[src/rtl/afifo_pkg.sv]
// Shared types for the async FIFO read-side stream adapter.
package afifo_pkg;

  typedef enum logic [1:0] {
    RS_EMPTY,
    RS_ONE,
    RS_TWO
  } afifo_rstream_state_e;

  localparam int AFIFO_RSTREAM_DEPTH = 2;

endpackage

[src/rtl/afifo_rstream_buf.sv]
// Two-entry prefetch shift buffer: entry 0 is the head presented downstream,
// entry 1 holds the word prefetched while the consumer is stalled.
module afifo_rstream_buf
  import afifo_pkg::*;
#(
  parameter int DATA_WIDTH = 32
) (
  input  logic                 clk,
  input  logic                 rst,
  input  logic                 push,
  input  logic                 pop,
  input  logic                 flush,
  input  logic [DATA_WIDTH-1:0] wdata,
  output logic [DATA_WIDTH-1:0] head,
  output afifo_rstream_state_e state
);

  logic [DATA_WIDTH-1:0] ent [AFIFO_RSTREAM_DEPTH];

  // NOTE: all state here is updated with non-blocking assignments so the
  // entry shift (ent[0] <= ent[1]) reads the pre-edge value of ent[1].
  always_ff @(posedge clk) begin
    if (rst) begin
      state  <= RS_EMPTY;
      // NOTE: the entries are reset as well because entry 0 drives m_data,
      // which must read zero out of reset.
      ent[0] <= '0;
      ent[1] <= '0;
    end else if (flush) begin
      state <= RS_EMPTY;
    end else begin
      case (state)
        RS_EMPTY: begin
          if (push) begin
            ent[0] <= wdata;
            state  <= RS_ONE;
          end
        end
        RS_ONE: begin
          if (push && pop) begin
            ent[0] <= wdata;
          end else if (push) begin
            ent[1] <= wdata;
            state  <= RS_TWO;
          end else if (pop) begin
            state <= RS_EMPTY;
          end
        end
        RS_TWO: begin
          // Push without pop cannot occur here: rinc is held low when full.
          if (pop) begin
            ent[0] <= ent[1];
            if (push) ent[1] <= wdata;
            else      state  <= RS_ONE;
          end
        end
        default: state <= RS_EMPTY;
      endcase
    end
  end

  assign head = ent[0];

endmodule

[src/rtl/afifo_rstream.sv]
// Read-domain async FIFO consumer re-presenting words as a valid/ready stream.
// Optional statistics counters are enabled by defining AFIFO_RSTREAM_STATS_EN.
module afifo_rstream
  import afifo_pkg::*;
#(
  parameter int DATA_WIDTH = 32,
  parameter int CNT_WIDTH  = 16
) (
  input  logic                  rclk,
  input  logic                  rrst,
  input  logic                  rempty,
  input  logic [DATA_WIDTH-1:0] rdata,
  output logic                  rinc,
  input  logic                  flush,
  output logic                  m_valid,
  input  logic                  m_ready,
  output logic [DATA_WIDTH-1:0] m_data,
  output logic [CNT_WIDTH-1:0]  pop_cnt,
  output logic [CNT_WIDTH-1:0]  stall_cnt
);

  afifo_rstream_state_e state;
  logic                 pop;

  assign m_valid = (state != RS_EMPTY);
  assign pop     = m_valid && m_ready;
  // Pop from the FIFO only when the buffer has room after this cycle's transfer.
  assign rinc    = !rrst && !flush && !rempty && ((state != RS_TWO) || m_ready);

  afifo_rstream_buf #(
    .DATA_WIDTH(DATA_WIDTH)
  ) u_buf (
    .clk  (rclk),
    .rst  (rrst),
    .push (rinc),
    .pop  (pop),
    .flush(flush),
    .wdata(rdata),
    .head (m_data),
    .state(state)
  );

`ifdef AFIFO_RSTREAM_STATS_EN
  logic [CNT_WIDTH-1:0] pop_q;
  logic [CNT_WIDTH-1:0] stall_q;

  always_ff @(posedge rclk) begin
    if (rrst) begin
      pop_q   <= '0;
      stall_q <= '0;
    end else begin
      if (rinc && (pop_q != '1))
        pop_q <= pop_q + CNT_WIDTH'(1);
      if ((state == RS_EMPTY) && rempty && m_ready && (stall_q != '1))
        stall_q <= stall_q + CNT_WIDTH'(1);
    end
  end

  assign pop_cnt   = pop_q;
  assign stall_cnt = stall_q;
`else
  assign pop_cnt   = '0;
  assign stall_cnt = '0;
`endif

endmodule

[config.mk]
export PLATFORM = ihp-sg13g2
export DESIGN_NAME = afifo_rstream
export DESIGN_NICKNAME = d
export VERILOG_FILES = /design/src/rtl/afifo_pkg.sv /design/src/rtl/afifo_rstream_buf.sv /design/src/rtl/afifo_rstream.sv
export SDC_FILE = /design/constraint.sdc
export NUM_CORES = 1
export LEC_CHECK = 0
export BUFFER_PORTS_ARGS = -buffer_cell sg13g2_buf_2
export CORE_ASPECT_RATIO = 0.8
export CORE_MARGIN = 24
export CORE_UTILIZATION = 55
export DETAILED_ROUTE_END_ITERATION = 7
export GPL_TIMING_DRIVEN = 0
export PLACE_DENSITY = 0.89
export SYNTH_ARGS = -nofsm -noshare
export SYNTH_HDL_FRONTEND = slang
export SYNTH_SLANG_ARGS = --single-unit
[constraint.sdc]
create_clock -name rclk -period 1.3 [get_ports rclk]
set_input_delay 0.26 -clock rclk [delete_from_list [all_inputs] [get_ports rclk]]
set_output_delay 0.26 -clock rclk [all_outputs]
set_load 0.05 [all_outputs]
==> results.md, run 1 <==
- Drt via density: between 4 and 5
- Post-synth top area share: 0.470
- Nets: 650
- Number of global-route vias before repair: about 3100
- Sequential cell area: between 0.003 and 0.004 mm²
- Post-synthesis sequential area ratio: 0.470
- Endpoints failing setup: 0
- Core area: approximately 0.012 mm²
- Worst setup EP type: primary output
- Ports: 103
- Worst relative slew slack: 0.889
- GRT Total Usage: 0.0745
- CP Cell Sequence: nor2b_2 -> nor2b_2 -> nor3_2 -> buf_8
- Yosys Warn Count: 1
- Synthesized area: between 0.006 and 0.007 mm²
- WP data arrival: slightly below 1 ns
- CP Depth: 4
- Average cell area after synthesis: 17.0 µm²
- DIE WIDTH: about 170 µm
- Worst hold path type: in2reg
- Final Hold Fails: 0
- R2R Setup Slk: approximately 0.070 ns
- Crit path from: u_buf.state[1]
- H-Tree Depth: 4
- CTS tree: built
- PnR Total Power: around 4.9 mW
- R2r startpoint: u_buf.state[0]
- Final period util: 0.953
- Largest net degree at the start of global routing: 17
- Fin crit period: 1.24 ns
- Chip height: about 150 µm
- Vias: 2913
- Wire length on Metal2: between 7000 and 8000 µm
- Pwr Density: 547 mW/mm²
- Synth Flop Type: dfrbpq_1
- Clock sink count: 66
- Layout cell share with drive strength beyond 1: 0.251
- Die area: 0.0256 mm²
- WL per Instance: roughly 22 µm
- Post-synthesis register bit count: 66
- Area Overhead vs Synth: 29.6%
- Worst Hold Slack: about 0.17 ns
- DR pass1 iterations: 4
- Critical path fanouts, max: 8
- Drc violations: 0
- Most frequent cell after synthesis: dfrbpq_1
- P_leak: approximately 250 nW
- Worst Reg-to-Reg Cells: 7
- Slowest CP cell: dfrbpq_2
- Critical Path Sink: rinc
- R2R Path End: u_buf.ent[0][8]
- Post-DP HPWL: between 10000 and 15000 µm
- Critical path class: reg2out
- Gpl congestion: around 0.55
- First-pass GRT wire length: roughly 21000 µm
- Area of the multi-input gates: between 0.002 and 0.003 mm²
- Tapcells: 0
- Clk root buf: buf_4
- Final count of pins violating max slew: 0
- Grt ovf: 0
- Ant diodes: 0
- FMAX: 807 MHz
- # port buffers: slightly below 70
- Failing checks: max-fanout violations
- Worst-path clk slew: 0.03 ns
- Status: finished with violations
- Routed wire length: 13900 µm
- Fillers: 510
- FP Rows: 25
- Worst Setup Start Kind: flop
- Crit path required time: between 1 and 1.5 ns
- Maxcap violations: 0
- Crit-path max cell delay: ~0.23 ns
- Sum of buffers and inverters on the critical path: 1
- CP most frequent cell: nor2b_2
- Starting Density: 0.584
- DR WL Metal4: around 250 µm
- Final core occ: 0.756
- Cell taking the most area after synthesis: dfrbpq_1
- Synthesized instance count: around 400
- Top delay family on crit path: simple AND/OR/NAND/NOR gates
- Antenna viol nets, final: 0
- CTS max path bufs: 2
- Worst clock skew: between 0.002 and 0.003 ns
- Least-Margin Pin Slew: 0.278 ns
- TritonCTS buffer count: 17
- Initial drt markers: 151
- Synth top cells by count: dfrbpq_1 (66), mux2_1 (65), buf_1 (64)
- Synth unique cells: 26
- Synth area leaders: dfrbpq_1 (47%), mux2_1 (17%), buf_1 (6.7%), nand2_2 (4.7%), o21ai_1 (4.4%)
- Clk Latency, worst-skew pair: 0.33 ns
- Initial antenna violation count: 0
- RSZ-0062 raised after global routing: true
- Routed Metal3 length: 5770 µm
- Max-fanout violation count: 1
- Peak VDD IR: 20.4 mV
-- sequential cells by signal, indices dropped and copies added, names as in the netlist --
register / flops
u_buf.state: 2
u_buf.ent: 64
-- power by group --
group / switching [mW] / internal [mW]
sequential: 0.0135 / 2.80
combinational: 0.319 / 0.191
clock: 0.591 / 0.959
total: 0.923 / 3.95
-- metrics by stage --
step / setup slack, ns / cell area [µm²] / setup TNS, ns / instances
final: 0.0614 / 8920 / 0 / 625
after global routing: -0.0148 / 8920 / -0.0148 / 625
after CTS: 0.0270 / 8850 / 0 / 623
after detailed placement: -0.228 / 8330 / -5.99 / 587
after global placement: 0.0694 / 8200 / 0 / 569
after floorplan: 0.0354 / 7580 / 0 / 501
-- tightest hold or removal path, delay by kind of cell --
| family | cells | cell delay [ns] |
|---|---|---|
| buf+inv | 1 | 0.06 |
| mux | 1 | 0.11 |
| simple gates | 1 | 0.04 |
-- layout make-up --
cell class | count | area share
clock inverters | 14 | 0.00855
repair buffers | 93 | 0.0958
flip-flops and latches | 66 | 0.363
tie cells | 98 | 0.0798
plain buffers | 87 | 0.0983
clock buffers | 17 | 0.0439
multi-input cells | 216 | 0.290
inverters | 34 | 0.0208
-- cell usage in the layout, fill, tap and decap left out, drive strengths merged --
| master | netlist | routed |
|---|---|---|
| and2 | 32 | 32 |
| a21oi | 4 | 4 |
| nor3 | 1 | 1 |
| o21ai | 33 | 33 |
| dlygate4sd2 | 3 | 3 |
| nor2b | 3 | 3 |
| mux2 | 65 | 65 |
| dfrbpq | 66 | 66 |
| or3 | 1 | 1 |
| nand2 | 33 | 33 |
| inv | 34 | 48 |
| a22oi | 2 | 2 |
| or2 | 4 | 4 |
| nand3 | 1 | 1 |
| buf | 84 | 194 |
| nor4 | 1 | 1 |
| nor2 | 35 | 35 |
| tielo | 1 | 32 |
| nand3b | 1 | 1 |
| tiehi | 1 | 66 |
-- timing repair --
| action | 4_1_cts | 5_1_grt |
|---|---|---|
| endpoints found under the hold margin | 0 | 0 |
| setup buffers | 5 | 2 |
| gates resized for setup | 5 | 16 |
| hold buffers | 0 | 0 |
| pin swaps | 3 | 1 |
| endpoints found under the setup margin | 49 | 50 |
-- cells by family (layout without fill, tap and decap cells) --
family	count (synthesis)	after routing	share of synthesized area
muxes	65	65	0.171
buffers and inverters	121	245	0.154
DFF	66	66	0.470
and+or+nand+nor	112	112	0.149
other	2	98	0.00211
AOI/OAI and AO/OA	39	39	0.0535
-- routing by layer --
layer | share of wire | up-vias | global-route usage
Metal5 | 0 | - | 0
Metal4 | 0.018 | 0 | 0
Metal3 | 0.42 | 53 | 0.113
Metal2 | 0.57 | 1253 | 0.195
Metal1 | - | 1607 | -
-- worst min-delay path by stage --
stage	from	end	cells after the start
detailed placement	u_buf.ent[0][3]	u_buf.ent[0][3]	1
global route	rrst	u_buf.ent[0][49]	3
global placement	u_buf.ent[0][18]	u_buf.ent[0][18]	1
CTS	rrst	u_buf.ent[0][49]	3
finish	rrst	u_buf.ent[0][49]	3
floorplan	u_buf.ent[0][10]	u_buf.ent[0][10]	1
Note: power is estimated with default switching activity, not from simulation.
==> run 2, diff against run 1 <==
--- a/config.mk
+++ b/config.mk
@@ -8,10 +8,11 @@
 export BUFFER_PORTS_ARGS = -buffer_cell sg13g2_buf_2
 export CORE_ASPECT_RATIO = 0.8
 export CORE_MARGIN = 24
-export CORE_UTILIZATION = 55
+export CORE_UTILIZATION = 59
 export DETAILED_ROUTE_END_ITERATION = 7
 export GPL_TIMING_DRIVEN = 0
-export PLACE_DENSITY = 0.89
+export PLACE_DENSITY = 0.94
 export SYNTH_ARGS = -nofsm -noshare
 export SYNTH_HDL_FRONTEND = slang
+export SYNTH_HIERARCHICAL = 1
 export SYNTH_SLANG_ARGS = --single-unit
==> constraint.sdc (replaced) <==
create_clock -name rclk -period 1.6 [get_ports rclk]
set_input_delay 0.32 -clock rclk [delete_from_list [all_inputs] [get_ports rclk]]
set_output_delay 0.32 -clock rclk [all_outputs]
set_load 0.05 [all_outputs]
==> results.md, run 2 <==
- Critical path fanouts, max: 8
- Worst setup EP type: flop
- Post-synth top area share: 0.472
- Final count of pins violating max slew: 0
- Crit path required time: ~1.8 ns
- Max-fanout violation count: 1
- Die area: 0.0243 mm²
- Hold bufs inserted after CTS: 0
- Number of global-route vias before repair: between 3000 and 4000
- Endpoints failing setup: 0
- DR pass1 iterations: 4
- Final core occ: 0.822
- Hold path cells: 3
- Final worst setup slack: roughly 0.056 ns
- Routed wire length: 15600 µm
- CTS max path bufs: 2
- Final Hold Fails: 0
- Setup WS pre-CTS: -0.236 ns
- H-Tree Depth: 4
- Worst clock skew: 0.00222 ns
- Synth Flop Type: dfrbpq_1
- DIE WIDTH: 168 µm
- Multiplexer share of the synthesized area: 0.170
- Post-synthesis sequential area ratio: 0.472
- Worst Reg-to-Reg Cells: 9
- Largest registers: u_buf/ent: 64 flops, u_buf/state: 2 flops
- Worst Hold Launch: rdata[6]
- Yosys Warn Count: 4
- Tapcells: 0
- Commonest non-fill, non-tap cells in the layout: buf_1 (91), buf_2 (82), dfrbpq_1 (66), tiehi (66), mux2_1 (62)
- P_leak: around 190 nW
- Simple-Gate Fraction of Synth Area: 0.144
- Gpl congestion: 0.552
- Grt ovf: 0
- End of the worst hold path: u_buf/ent[0][38]
- Synth top cells by count: buf_1 (74), dfrbpq_1 (66), mux2_1 (62)
- Pwr Density: about 430 mW/mm²
- WP data arrival: approximately 1.8 ns
- Post-DP HPWL: ~12000 µm
- Largest register FFs: 64
- Cell taking the most area after synthesis: dfrbpq_1
- Layout cell share with drive strength beyond 1: 0.196
- Clk Latency, worst-skew pair: ~0.33 ns
- Reg with most FFs: u_buf/ent
- Chip height: between 100 and 150 µm
- Post-synthesis compound-gate area fraction: 0.0583
- Main combinational cell family by area after synthesis: multiplexers
- Drc violations: 0
- Area Overhead vs Synth: 30.8%
- FP Rows: 24
- R2R Path End: u_buf/ent[0][3]
- Vias: 3214
- Ant diodes: 0
- Largest net degree at the start of global routing: 17
- Commonest non-fill, non-tap cell in the layout: buf_1
- CTS tree: built
- Average cell area after synthesis: roughly 17 µm²
- Xor-xnor portion of the synthesized cell area: 0
- Finished Cell Area: ~0.0090 mm²
- First-pass GRT wire length: about 23000 µm
- # port buffers: 70
- Worst-path clk slew: about 0.03 ns
- Fin crit period: around 1.5 ns
- Initial antenna violation count: 0
- Peak VDD IR: about 6.6 mV
- Failing checks: max-fanout violations
- Core area: 0.0109 mm²
- Final period util: 0.965
- R2r startpoint: u_buf/state[0]
- Worst relative slew slack: 0.916
- Worst hold path type: in2reg
- Maxcap violations: 0
- Ports: a little over 100
- Clk root buf: buf_4
- Post-synthesis register bit count: 66
- Worst Setup Start Kind: flop
- Starting Density: 0.629
- FMAX: between 600 and 700 MHz
- TritonCTS buffer count: 17
- Nets: 667
- Clock sink count: 66
- R2R Setup Slk: roughly 0.056 ns
- Initial drt markers: 281
- Synthesized instance count: 412
- Status: finished with violations
- Synth area leaders: dfrbpq_1 (47%), mux2_1 (16%), buf_1 (7.8%), o21ai_1 (4.8%), nand3_1 (4.4%)
- Synth unique cells: 25
- GRT Total Usage: 0.0860
- WL per Instance: between 20 and 25 µm
- Drt via density: 5.01
- Wire length on Metal2: 8050 µm
- Synthesized area: ~0.0068 mm²
- DR WL Metal4: slightly below 900 µm
- Routed Metal3 length: between 6000 and 7000 µm
- Most frequent cell after synthesis: buf_1
- Antenna viol nets, final: 0
- Least-Margin Pin Slew: 0.210 ns
- Critical path class: reg2reg
- DP Area: about 0.0083 mm²
-- run 2: changes by cell type in the layout (fill, tap and decap cells not counted), moves of 3 or more --
cell | before | now
nand2b_1 | 0 | 3
nand2_2 | 30 | 0
buf_1 | 75 | 91
nor2b_2 | 3 | 0
dlygate4sd2_1 | 3 | 0
mux2_1 | 65 | 62
nand3_1 | 1 | 33
o21ai_1 | 33 | 36
-- run 2: cells by family (layout without fill, tap and decap cells) --
group	after synthesis	after routing
buf+inv	124	258
simple gates	114	114
flops	66	66
mux	64	64
compound gates	42	42
other cells	2	98
-- run 2: per-layer routing --
layer	part of all wire	track usage
Metal2	0.52	0.210
Metal3	0.43	0.136
Metal4	0.057	0.00597
Metal5	0.0015	0
-- run 2: cell type report --
cell class / instances / area (µm²)
plain buffers: 89 / 858
clock buffers: 17 / 392
clock inverters: 14 / 76.2
fillers: 401 / 1930
inverters: 35 / 192
multi-input cells: 220 / 2550
flip-flops and latches: 66 / 3230
tie cells: 98 / 711
repair buffers: 103 / 940
-- run 2: stage by stage --
stage               cells  hold WS, ns  TNS [ns]  power (mW)
global placement      578        0.306   -0.0678        2.54
finish                642        0.258         0        3.82
floorplan             508        0.297         0        2.48
global route          642        0.215   -0.0825        3.95
CTS                   632        0.238         0        3.82
detailed placement    600        0.309     -9.77        2.55
-- run 2: worst max path at each step --
stage | from | endpoint | slack (ns) | cells past startpoint
after floorplan | rrst | u_buf/ent[0][10] | 0.06 | 7
after global placement | flush | u_buf/ent[0][14] | -0.02 | 9
after detailed placement | flush | u_buf/ent[0][26] | -0.24 | 9
after CTS | u_buf/state[1] | u_buf/ent[0][3] | 0.003 | 10
after global routing | u_buf/state[0] | u_buf/ent[0][3] | -0.02 | 9
final | u_buf/state[0] | u_buf/ent[0][3] | 0.06 | 9
-- run 2: worst max-delay path: stages (launching register included) --
cell and delay (ns):
dfrbpq_1 0.26, nor2_1 0.08, a21oi_2 0.14, nor2b_1 0.13
buf_1 0.15, buf_1 0.15, buf_2 0.16, nand3_1 0.11
o21ai_1 0.09, mux2_1 0.16
-- run 2: what timing repair did --
action,CTS,global route
setup endpoints to repair,48,51
setup buffers,1,10
pin swaps,0,5
resized for setup,5,12
-- run 2: report_power, final --
group / internal, mW / switching [mW]
registers: 2.25 / 0.00395
logic: 0.102 / 0.203
clock network: 0.778 / 0.492
total: 3.13 / 0.698
